$ cat config.mk
export PLATFORM = ihp-sg13g2
export DESIGN_NAME = packet_stage_sequencer
export DESIGN_NICKNAME = d
export VERILOG_FILES = /design/src/rtl/pkt_parser_pkg.sv /design/src/rtl/sat_beat_counter.sv /design/src/rtl/packet_stage_sequencer.sv
export SDC_FILE = /design/constraint.sdc
export NUM_CORES = 1
export LEC_CHECK = 0
export ABC_AREA = 1
export BUFFER_PORTS_ARGS = -buffer_cell sg13g2_buf_4
export CAP_MARGIN = 20
export CORE_MARGIN = 25
export CORE_UTILIZATION = 55
export DETAILED_ROUTE_END_ITERATION = 8
export PLACE_DENSITY_LB_ADDON = 0.12
export SYNTH_ARGS = -nofsm -noshare
export SYNTH_HDL_FRONTEND = slang
export SYNTH_HIERARCHICAL = 1
export SYNTH_SLANG_ARGS = --single-unit
$ cat constraint.sdc
create_clock -name clk -period 3.3 [get_ports clk]
set_clock_uncertainty 0.15 [all_clocks]
set_input_delay 0.66 -clock clk [delete_from_list [all_inputs] [get_ports clk]]
set_output_delay 0.66 -clock clk [all_outputs]
set_load 0.02 [all_outputs]
$ cat src/rtl/pkt_parser_pkg.sv
// pkt_parser_pkg: shared state encoding, stage-bit indices and default sizing
// for the packet parser front end.
package pkt_parser_pkg;
  typedef enum logic [1:0] {
    IDLE,
    HDR,
    PAYLOAD
  } seq_state_t;
  localparam int STG_HDR0 = 0;
  localparam int STG_HDR1 = 1;
  localparam int STG_HDR2 = 2;
  localparam int STG_COMMIT = 3;
  localparam int STG_STALL = 4;
  localparam int STAGE_W = 5;
  localparam int HEADER_BEATS = 3;
endpackage

$ cat src/rtl/sat_beat_counter.sv
// sat_beat_counter: beat counter that loads 1 on a packet's first beat,
// increments on later beats and saturates at all-ones.
module sat_beat_counter #(
  parameter int W = 16
) (
  input  logic         clk,
  input  logic         rst,
  input  logic         load,
  input  logic         inc,
  output logic [W-1:0] cnt
);
  always_ff @(posedge clk or posedge rst)
    if (rst) cnt <= '0;
    else if (load) cnt <= W'(1);
    else if (inc && cnt != '1) cnt <= cnt + W'(1);
endmodule

$ cat src/rtl/packet_stage_sequencer.sv
// packet_stage_sequencer: watches the ingress FIFO handshake and emits header
// stage strobes, metadata commit, stall, beat count and done/runt pulses.
// Optional runt_err port is built when PKT_SEQ_RUNT_EN is defined.
module packet_stage_sequencer #(
  parameter int HEADER_BEATS = pkt_parser_pkg::HEADER_BEATS,
  parameter int STAGE_W = pkt_parser_pkg::STAGE_W,
  parameter int BEAT_CNT_W = 16
) (
  input  logic                  clk,
  input  logic                  rst,
  input  logic                  s_tvalid,
  input  logic                  s_tready,
  input  logic                  s_tlast,
  output logic [STAGE_W-1:0]    stage_ready,
  output logic [BEAT_CNT_W-1:0] beat_cnt,
  output logic                  pkt_done
`ifdef PKT_SEQ_RUNT_EN
  ,
  output logic                  runt_err
`endif
);
  import pkt_parser_pkg::*;
  localparam logic [1:0] HDR_LAST = 2'(HEADER_BEATS - 1);
  seq_state_t state_q, state_d;
  logic [1:0] hdr_idx, idx_d;
  logic fire, last_hdr_beat, commit_q, done_q;
  logic [STAGE_W-1:0] strobes;
  assign fire = s_tvalid & s_tready;
  assign last_hdr_beat = (state_q == IDLE && HEADER_BEATS == 1) ||
                         (state_q == HDR && hdr_idx == HDR_LAST);
  always_ff @(posedge clk or posedge rst)
    if (rst) begin
      state_q  <= IDLE;
      hdr_idx  <= '0;
      commit_q <= 1'b0;
      done_q   <= 1'b0;
    end else begin
      state_q  <= state_d;
      hdr_idx  <= idx_d;
      commit_q <= fire & last_hdr_beat;
      done_q   <= fire & s_tlast;
    end
  always_comb begin
    state_d = state_q;
    idx_d   = hdr_idx;
    if (fire)
      unique case (state_q)
        IDLE: begin
          state_d = s_tlast ? IDLE : (HEADER_BEATS > 1 ? HDR : PAYLOAD);
          idx_d   = (!s_tlast && HEADER_BEATS > 1) ? 2'd1 : 2'd0;
        end
        HDR: begin
          state_d = s_tlast ? IDLE : (hdr_idx == HDR_LAST ? PAYLOAD : HDR);
          idx_d   = (s_tlast || hdr_idx == HDR_LAST) ? 2'd0 : hdr_idx + 2'd1;
        end
        PAYLOAD: state_d = s_tlast ? IDLE : PAYLOAD;
        default: begin
          state_d = IDLE;
          idx_d   = 2'd0;
        end
      endcase
  end
  // Header strobes are zero-latency so the parser samples the beat it is on;
  // everything is forced low while reset is held.
  always_comb begin
    strobes = '0;
    strobes[STG_HDR0] = fire && state_q == IDLE;
    for (int k = 1; k < 3; k++)
      if (k < HEADER_BEATS) strobes[k] = fire && state_q == HDR && hdr_idx == 2'(k);
    strobes[STG_COMMIT] = commit_q;
    strobes[STG_STALL]  = s_tvalid && !s_tready && state_q != IDLE;
    stage_ready = rst ? '0 : strobes;
  end
  assign pkt_done = done_q;
  sat_beat_counter #(.W(BEAT_CNT_W)) u_cnt (
    .clk (clk),
    .rst (rst),
    .load(fire && state_q == IDLE),
    .inc (fire && state_q != IDLE),
    .cnt (beat_cnt)
  );
`ifdef PKT_SEQ_RUNT_EN
  // A tlast before the final header beat is a runt; payload tlasts never are.
  always_ff @(posedge clk or posedge rst)
    if (rst) runt_err <= 1'b0;
    else runt_err <= fire & s_tlast & (state_q != PAYLOAD) & ~last_hdr_beat;
`endif
endmodule

Word-level counts from Yosys, hierarchy flattened
Index checks and enable logic that the tools add are counted.
{"block": "totals", "regBits": 22, "word_cells": 41}
{"block": "op_classes", "addsub": 2, "n_eq_ne": 5, "muxes": 10, "bitwise_logic": 4, "reduce_logical": 15}
{"operator": "$mux 16", "count": 2}
{"operator": "$add 16x1->16 const B", "count": 1}
{"operator": "$ne 16x16->1 const B", "count": 1}
{"operator": "$pmux 2 s3", "count": 2}
{"operator": "$logic_and 1x1->1", "count": 9}
{"operator": "$mux 2", "count": 4}
{"operator": "$mux 5", "count": 1}
{"operator": "$eq 2x1->1 const B", "count": 2}
{"operator": "$eq 2x2->1 const B", "count": 2}
{"operator": "$reduce_bool 2->1", "count": 2}
{"operator": "$and 1x1->1", "count": 3}
{"operator": "$add 2x1->2 const B", "count": 1}
{"operator": "$logic_not 2->1", "count": 1}
{"operator": "$reduce_and 2->1", "count": 1}
{"operator": "$logic_not 1->1", "count": 1}
{"operator": "$logic_or 1x1->1", "count": 1}
{"operator": "$mux 1", "count": 1}
{"operator": "$not 1->1", "count": 1}

Depth between registers and ports, before layout
Gate-level depths: netlist of the first run.
{"block": "logic_depth", "depth_word": 5, "ltp_mapped": 12, "mapped_depth_nobuf": 12}

By module
The synthesis of the first run kept the hierarchy.
{"mod": "sat_beat_counter", "instances": 1, "cells_each": 128, "area_per_inst_um2": 1687.4, "seq_area_each_um2": 783.8}
{"mod": "packet_stage_sequencer", "instances": 1, "cells_each": 45, "area_per_inst_um2": 624.2, "seq_area_each_um2": 293.9}

Least setup slack after synthesis of the first run
Ideal clock, no wire load.
{"block": "synth_path", "path_type": "input port to output port", "startpoint": "input port rst", "endpoint": "output port stage_ready[4]", "arrival_time_ps": 1070, "required_time_ps": 2490, "setup_slack_ps": 1420, "cell_stages": 3, "cell_sequence": "inv_1 nand2_1 nor3_1"}
{"block": "synth_between", "elab_chain_len": 1}
{"item": "start, declared", "line": "packet_stage_sequencer.sv:10", "rtl": "input logic rst,"}
{"item": "$mux 5", "line": "packet_stage_sequencer.sv:72", "rtl": "stage_ready = rst ? '0 : strobes;"}
{"item": "end, declared", "line": "packet_stage_sequencer.sv:14", "rtl": "output logic [STAGE_W-1:0] stage_ready,"}
No other way between the ends.

Worst setup path after layout of the first run
{"block": "layout_path", "startpoint": "register u_cnt.cnt[1]", "endpoint": "register u_cnt.cnt[5]"}
{"block": "layout_between", "elab_chain_len": 3, "word_cells_on_any_way": 6, "cone_classes": "add/sub (1); eq/ne (1); mux (2); reduce/logical (2)"}
{"item": "start, declared", "line": "sat_beat_counter.sv:10", "rtl": "output logic [W-1:0] cnt"}
{"item": "start signal, assigned", "line": "sat_beat_counter.sv:15", "rtl": "else if (inc && cnt != '1) cnt <= cnt + W'(1);"}
{"item": "$add 16x1->16 / $ne 16x16->1 (equally long branches)", "line": "sat_beat_counter.sv:15"}
{"item": "$mux 16 / $logic_and 1x1->1 (equally long branches)", "line": "sat_beat_counter.sv:15"}
{"item": "$mux 16 / $reduce_bool 2->1 (equally long branches)"}
Parallel ways exist; a longest one is shown, timed or not. The select of a mux whose other input is x is not followed.
A chain may end at the register's enable or synchronous reset.

==> results of run 1 <==
## cell type report
type,instances,area share (%)
Clock buffer,5,1.65
Clock inverter,2,0.396
Inverter,22,4.42
Multi-Input combinational cell,124,38.2
Sequential cell,22,39.2
Timing Repair Buffer,35,16.1
## metrics by stage
| stage | hold slack, ns | power, mW | instances | worst slack [ns] | cell area (µm²) |
|---|---|---|---|---|---|
| after CTS | 0.170 | 0.758 | 210 | 1.10 | 2750 |
| after global routing | 0.195 | 0.794 | 210 | 0.858 | 2750 |
| final | 0.171 | 0.752 | 210 | 1.09 | 2750 |
| after detailed placement | 0.151 | 0.673 | 203 | 1.13 | 2690 |
| after global placement | 0.143 | 0.667 | 203 | 1.26 | 2690 |
| after floorplan | 0.129 | 0.579 | 173 | 1.42 | 2310 |
## cell usage in the layout (no fill, tap or decap), drive strengths merged
cell    instances
nand2          48
buf            40
inv            24
nor2           23
dfrbpq         22
nor3           20
nand3          19
o21ai           4
nand4           3
nor2b           3
a21oi           2
nand2b          1
nor4            1
## logic make-up (layout without fill, tap and decap cells)
| kind of cell | Yosys count | in the layout | share of synthesized area [%] |
|---|---|---|---|
| and+or+nand+nor | 118 | 118 | 43.1 |
| buffers and inverters | 27 | 64 | 7.93 |
| DFF | 22 | 22 | 46.6 |
| AOI/OAI and AO/OA | 6 | 6 | 2.35 |
## critical path, cell delays in order (launching register included)
cell	delay, ns
dfrbpq_1	0.26
nand2_2	0.10
nor3_2	0.14
nand4_1	0.20
nor3_2	0.16
nand4_1	0.24
nor3_2	0.16
nand3_1	0.14
nand2_2	0.06
buf_1	0.15
buf_1	0.19
nand3_1	0.10
nand2_1	0.05
## worst paths after layout
check                                 to  slack (ns)  cells past startpoint
max in group asynchronous  u_cnt/cnt[14]        1.92                      4
max reg2reg                 u_cnt/cnt[5]        1.09                     12
min                        u_cnt/cnt[15]        0.17                      2
min reg2reg                u_cnt/cnt[15]        0.17                      2
min in group asynchronous   u_cnt/cnt[5]        0.63                      2
max                         u_cnt/cnt[5]        1.09                     12
## sequential cells by signal, summed over array words and instances, names as in the netlist
name       flops
u_cnt/cnt     16
state_q        2
hdr_idx        2
pkt_done       1
commit_q       1
## routing by layer
layer | up-vias | routed length, µm
Metal3 | 46 | 1830
Metal4 | 0 | 230
Metal1 | 644 | -
Metal5 | - | 0
Metal2 | 540 | 2430
## power breakdown
part	switching [mW]	internal (mW)
Combinational	0.103	0.0877
Sequential	0.0408	0.431
Clock	0.0567	0.0321
==> flow_summary.rst, run 1 <==
.. list-table::
   :header-rows: 1

   * - Metric
     - Value
   * - Fill count
     - 192
   * - Global placement routability congestion
     - about 0.47
   * - Final standard cell utilization of the core
     - 70.7%
   * - Most Used Layer, Global Route
     - Metal2
   * - Leakage power summed over all cells
     - approximately 86 nW
   * - Number of buffers inserted for hold repair after clock tree synthesis
     - 0
   * - Post-CTS Setup Bufs
     - 0
   * - Number of synthesized register bits
     - 22
   * - Metal3 layer usage reported by global route
     - 7.74%
   * - Area inside the core boundary
     - about 0.004 mm²
   * - First-pass GRT wire length
     - around 7.3 mm
   * - Clock buffer count from CTS
     - 5
   * - Result of the run
     - complete, no violations
   * - Min-Delay Startpoint
     - u_cnt/cnt[15]
   * - Antenna violation net count after detailed routing
     - 0
   * - Critical setup path kind
     - reg -> reg
   * - Critical path peak fanout
     - 8
   * - Pin count of the biggest net entering global routing
     - 9
   * - Routing usage on Metal4
     - 0.0735%
   * - Detailed-route vias per instance
     - between 5 and 6
   * - Most used standard cell by instance count after synthesis
     - nand2_1
   * - Seq. cell area
     - about 0.0011 mm²
   * - Clk slew on worst S/H paths
     - approximately 0.070 ns
   * - Vias
     - around 1,200
   * - Crit path launch type
     - register
   * - Total I/O pin count
     - 27
   * - Required time at the worst-slack endpoint
     - approximately 3.2 ns
   * - RSZ-0062 raised after global routing
     - no
   * - Area occupied by multi-input gates
     - roughly 0.0011 mm²
   * - Die boundary width
     - 115 µm
   * - Clock Sinks
     - 22
   * - Nature of the critical path endpoint
     - register
   * - Pins Over Slew Limit
     - 0
   * - Worst Path Arrival
     - ~2.1 ns
   * - Detailed placer's ending HPWL
     - about 3.7 mm
   * - Yosys warnings
     - 4
   * - H-Tree Depth
     - 2
   * - Final global-route overflow total
     - 0
   * - All-layer global routing usage
     - ~5.2%
   * - Max-fanout violation count
     - 0
   * - Count of standard-cell rows
     - 16
   * - Layout net count
     - 215
   * - Pwr Density
     - 273 mW/mm²
   * - Leading area contributor after synthesis
     - dfrbpq_1
   * - Length of the first detailed-routing pass in iterations
     - 4
   * - Critical R2R Launch
     - u_cnt/cnt[1]
   * - Number of tap instances
     - 0
   * - Time the worst path needs with I/O delays and setup
     - roughly 2.2 ns
   * - Antenna violations before repair
     - 0
   * - Max Root-Sink Buffers
     - 2
   * - Path category of the worst min-delay check
     - reg -> reg
   * - Commonest register cell after synthesis
     - dfrbpq_1
   * - Post-CTS resize count
     - 0
   * - Commonest cells in the netlist
     - nand2_1, dfrbpq_1, nor2_1
   * - DR DRC count
     - 0
   * - Port Buffers
     - 26
   * - Routed wire per std cell
     - 21.4 µm
   * - Post-Syn Area
     - approximately 0.0023 mm²
   * - Initial standard-cell utilization of the core
     - around three fifths
   * - Vias in the first global route
     - between 1,000 and 1,500
   * - Number of nets produced by synthesis
     - between 150 and 200
   * - Area overhead of the layout relative to synthesis
     - 18.9%
   * - Summed negative setup slack over all endpoints
     - 0 ns
   * - Routed WL
     - between 4 and 5 mm
   * - Mapped Avg Cell Area
     - roughly 13 µm²
   * - Worst vdd rail ir drop
     - between 2 and 2.5 mV
   * - Launch point of the worst path
     - u_cnt/cnt[1]
   * - Slew HR
     - 88.8%
   * - Clock latency at the later pin of the worst-skew pair
     - roughly 0.2 ns
   * - Metal2 Resource Use GR
     - ~14%
   * - Number of distinct library cells after synthesis
     - 20
   * - Share of the clock period used by the worst path
     - between 60% and 70%
   * - DIE AREA
     - roughly 0.013 mm²
   * - Detailed Route Iter0 Violations
     - about 110
   * - Diodes inserted
     - 0
   * - Cell types occupying the most area after synthesis
     - dfrbpq_1, nand2_1, nand3_1
   * - Transition time at the pin with the least slew margin
     - ~0.28 ns
   * - TritonCTS clock tree
     - done
   * - Top achievable clock speed
     - ~450 MHz
   * - Number of max-cap violations
     - 0
   * - Finish-stage setup viols
     - 0
   * - Layout cell share with drive strength beyond 1
     - 19.5%
   * - Share of the synthesized area in the top cell type
     - a little under half
   * - Buffer type at the clock tree root
     - buf_2
   * - Hold Vio Cnt, Final
     - 0
   * - Sequential share of the synthesized area
     - around 47%
   * - Vert. Die Dim
     - roughly 110 µm
   * - Count of mapped cells out of synthesis
     - 173
Note: power is estimated with default switching activity, not from simulation.
==> inputs of run 2 (changes only) <==
--- a/config.mk
+++ b/config.mk
@@ -9,7 +9,7 @@
 export BUFFER_PORTS_ARGS = -buffer_cell sg13g2_buf_4
 export CAP_MARGIN = 20
 export CORE_MARGIN = 25
-export CORE_UTILIZATION = 55
+export CORE_UTILIZATION = 50
 export DETAILED_ROUTE_END_ITERATION = 8
 export PLACE_DENSITY_LB_ADDON = 0.12
 export SYNTH_ARGS = -nofsm -noshare
==> constraint.sdc (replaced) <==
create_clock -name clk -period 1.9 [get_ports clk]
set_clock_uncertainty 0.15 [all_clocks]
set_input_delay 0.38 -clock clk [delete_from_list [all_inputs] [get_ports clk]]
set_output_delay 0.38 -clock clk [all_outputs]
set_load 0.02 [all_outputs]
==> run 2 against run 1 <==
Power up 76%; critical endpoint is now u_cnt/cnt[10]; cell area up 3.4%; fmax up 24%; cell count up 5.2%.
==> flow_summary.rst, run 2 (same netlist as run 1, synthesis figures left out) <==
.. list-table::
   :header-rows: 1

   * - Metric
     - Value
   * - Result of the run
     - complete, no violations
   * - Pin count of the biggest net entering global routing
     - 9
   * - Leakage power summed over all cells
     - approximately 110 nW
   * - Most Used Layer, Global Route
     - Metal2
   * - Most used cells in the layout excluding fill and tap cells
     - nand2_1, buf_4, inv_1
   * - Detailed Route Iter0 Violations
     - 98
   * - Max Root-Sink Buffers
     - 2
   * - Hold Vio Cnt, Final
     - 0
   * - Pins Over Slew Limit
     - 0
   * - Transition time at the pin with the least slew margin
     - roughly 0.2 ns
   * - Dpl cells
     - around 210
   * - Vias in the first global route
     - about 1,200
   * - Clock Sinks
     - 22
   * - Finish-stage setup viols
     - 0
   * - Placed cell areas
     - about 0.0027 mm²
   * - Area inside the core boundary
     - 0.00432 mm²
   * - Non-filler cells, final
     - approximately 220
   * - Vias
     - 1,253
   * - Path category of the worst min-delay check
     - reg -> reg
   * - DIE AREA
     - ~0.014 mm²
   * - Finished Cell Area
     - between 0.002 and 0.003 mm²
   * - Critical path peak fanout
     - 6
   * - Routed wire per std cell
     - roughly 21 µm
   * - Capture point of the worst path
     - u_cnt/cnt[10]
   * - Die boundary width
     - roughly 120 µm
   * - Most common cell after layout, fill and taps aside
     - nand2_1
   * - DR DRC count
     - 0
   * - All-layer global routing usage
     - between 4 and 5%
   * - Nature of the critical path endpoint
     - register
   * - Global placement routability congestion
     - about 0.5
   * - Layout net count
     - about 230
   * - Time the worst path needs with I/O delays and setup
     - around 1.8 ns
   * - Detailed-route vias per instance
     - 5.67
   * - Vert. Die Dim
     - about 120 µm
   * - Number of tap instances
     - 0
   * - Number of cells traversed by the worst register-to-register path
     - 12
   * - Area overhead of the layout relative to synthesis
     - 22.9%
   * - H-Tree Depth
     - 2
   * - Port Buffers
     - 26
   * - Top achievable clock speed
     - ~560 MHz
   * - Largest Register
     - u_cnt/cnt
   * - Length of the first detailed-routing pass in iterations
     - 4
   * - Antenna violation net count after detailed routing
     - 0
   * - End of the worst register-to-register path
     - u_cnt/cnt[10]
   * - Number of buffers inserted for hold repair after clock tree synthesis
     - 0
   * - Buffer type at the clock tree root
     - buf_2
   * - Largest register FFs
     - 16
   * - Pwr Density
     - approximately 470 mW/mm²
   * - Metal2 Resource Use GR
     - around an eighth
   * - Clk slew on worst S/H paths
     - ~0.070 ns
   * - First-pass GRT wire length
     - between 7 and 8 mm
   * - Max-fanout violation count
     - 0
   * - Final global-route overflow total
     - 0
   * - Routed WL
     - 4.58 mm
   * - Required time at the worst-slack endpoint
     - ~1.8 ns
   * - Initial standard-cell utilization of the core
     - between 50% and 60%
   * - Clock latency at the later pin of the worst-skew pair
     - roughly 0.19 ns
   * - Regs by FF count
     - u_cnt/cnt (16), hdr_idx (2), state_q (2)
   * - Diodes inserted
     - 0
   * - Count of standard-cell rows
     - 17
   * - Worst Path Arrival
     - 1.71 ns
   * - Worst vdd rail ir drop
     - approximately 2.9 mV
   * - Total I/O pin count
     - 27
   * - TritonCTS clock tree
     - done
   * - Summed negative setup slack over all endpoints
     - 0 ns
   * - Launch point of the worst path
     - u_cnt/cnt[1]
   * - Fill count
     - 231
   * - Crit path launch type
     - register
   * - Metal3 layer usage reported by global route
     - 7.43%
   * - Share of the clock period used by the worst path
     - 93.8%
   * - Detailed placer's ending HPWL
     - 3.65 mm
   * - Worst setup slack for register-to-register paths
     - approximately 0.12 ns
   * - Number of max-cap violations
     - 0
   * - Slew HR
     - ~92%
   * - Clock buffer count from CTS
     - 5
   * - Critical setup path kind
     - reg -> reg
   * - Layout cell share with drive strength beyond 1
     - a little over a fifth
   * - Critical R2R Launch
     - u_cnt/cnt[1]
   * - Routing usage on Metal4
     - less than 1%
   * - Antenna violations before repair
     - 0
[run 2: changes by cell type in the layout (fill, tap and decap cells not counted), sizes merged]
cell  delta
buf     +11
[run 2: how the worst min path moves through the flow]
stage                  startpoint             to  depth (start not counted)
global route              s_tlast       pkt_done                          2
finish              u_cnt/cnt[15]  u_cnt/cnt[15]                          2
floorplan              hdr_idx[1]     hdr_idx[1]                          2
CTS                 u_cnt/cnt[15]  u_cnt/cnt[15]                          2
detailed placement  u_cnt/cnt[15]  u_cnt/cnt[15]                          2
global placement       hdr_idx[1]     hdr_idx[1]                          2
[run 2: per-stage QoR]
stage                     power (mW)  util [%]  setup WS (ns)  hold WS, ns
after floorplan                 1.01         -         0.0835        0.129
after global placement          1.16      63.4          0.120        0.146
after detailed placement        1.17      63.4         0.0539        0.150
after CTS                       1.32      64.7         0.0337        0.170
after global routing            1.40      65.8       -0.00206        0.165
final                           1.33      65.8          0.117        0.170
[run 2: metal layers]
metal,part of all wire (%),routed length (µm),vias to the layer above
Metal4,4.9,225,0
Metal3,43,1960,42
Metal1,-,-,666
Metal5,0,0,-
Metal2,52,2390,545
[run 2: critical path: stages (launching register included)]
cell,delay (ns)
dfrbpq_2,0.22
nand2_2,0.08
nor3_2,0.13
nand4_1,0.17
nor3_2,0.11
nand4_1,0.16
nor3_2,0.13
nand3_1,0.15
nand2_2,0.07
nand2_2,0.09
buf_2,0.12
nand2_1,0.04
nand2_1,0.05
[run 2: what timing repair did]
action                                 CTS  global route
setup endpoints to repair                0            15
gates resized for setup                  0             7
setup buffers                            0             5
endpoints found under the hold margin    0             0
[run 2: area by class of cell]
type	count	area [µm²]	share of cell area (%)
flip-flops and latches	22	1080	38.1
multi-input cells	124	1050	37.0
repair buffers	46	530	18.6
inverters	22	122	4.28
clock buffers	5	45.4	1.60
clock inverters	2	10.9	0.383
[run 2: where the power goes]
| group | internal (mW) | total, mW | switching [mW] |
|---|---|---|---|
| sequential | 0.753 | 0.819 | 0.0658 |
| clock | 0.0559 | 0.155 | 0.0986 |
| combinational | 0.166 | 0.353 | 0.187 |
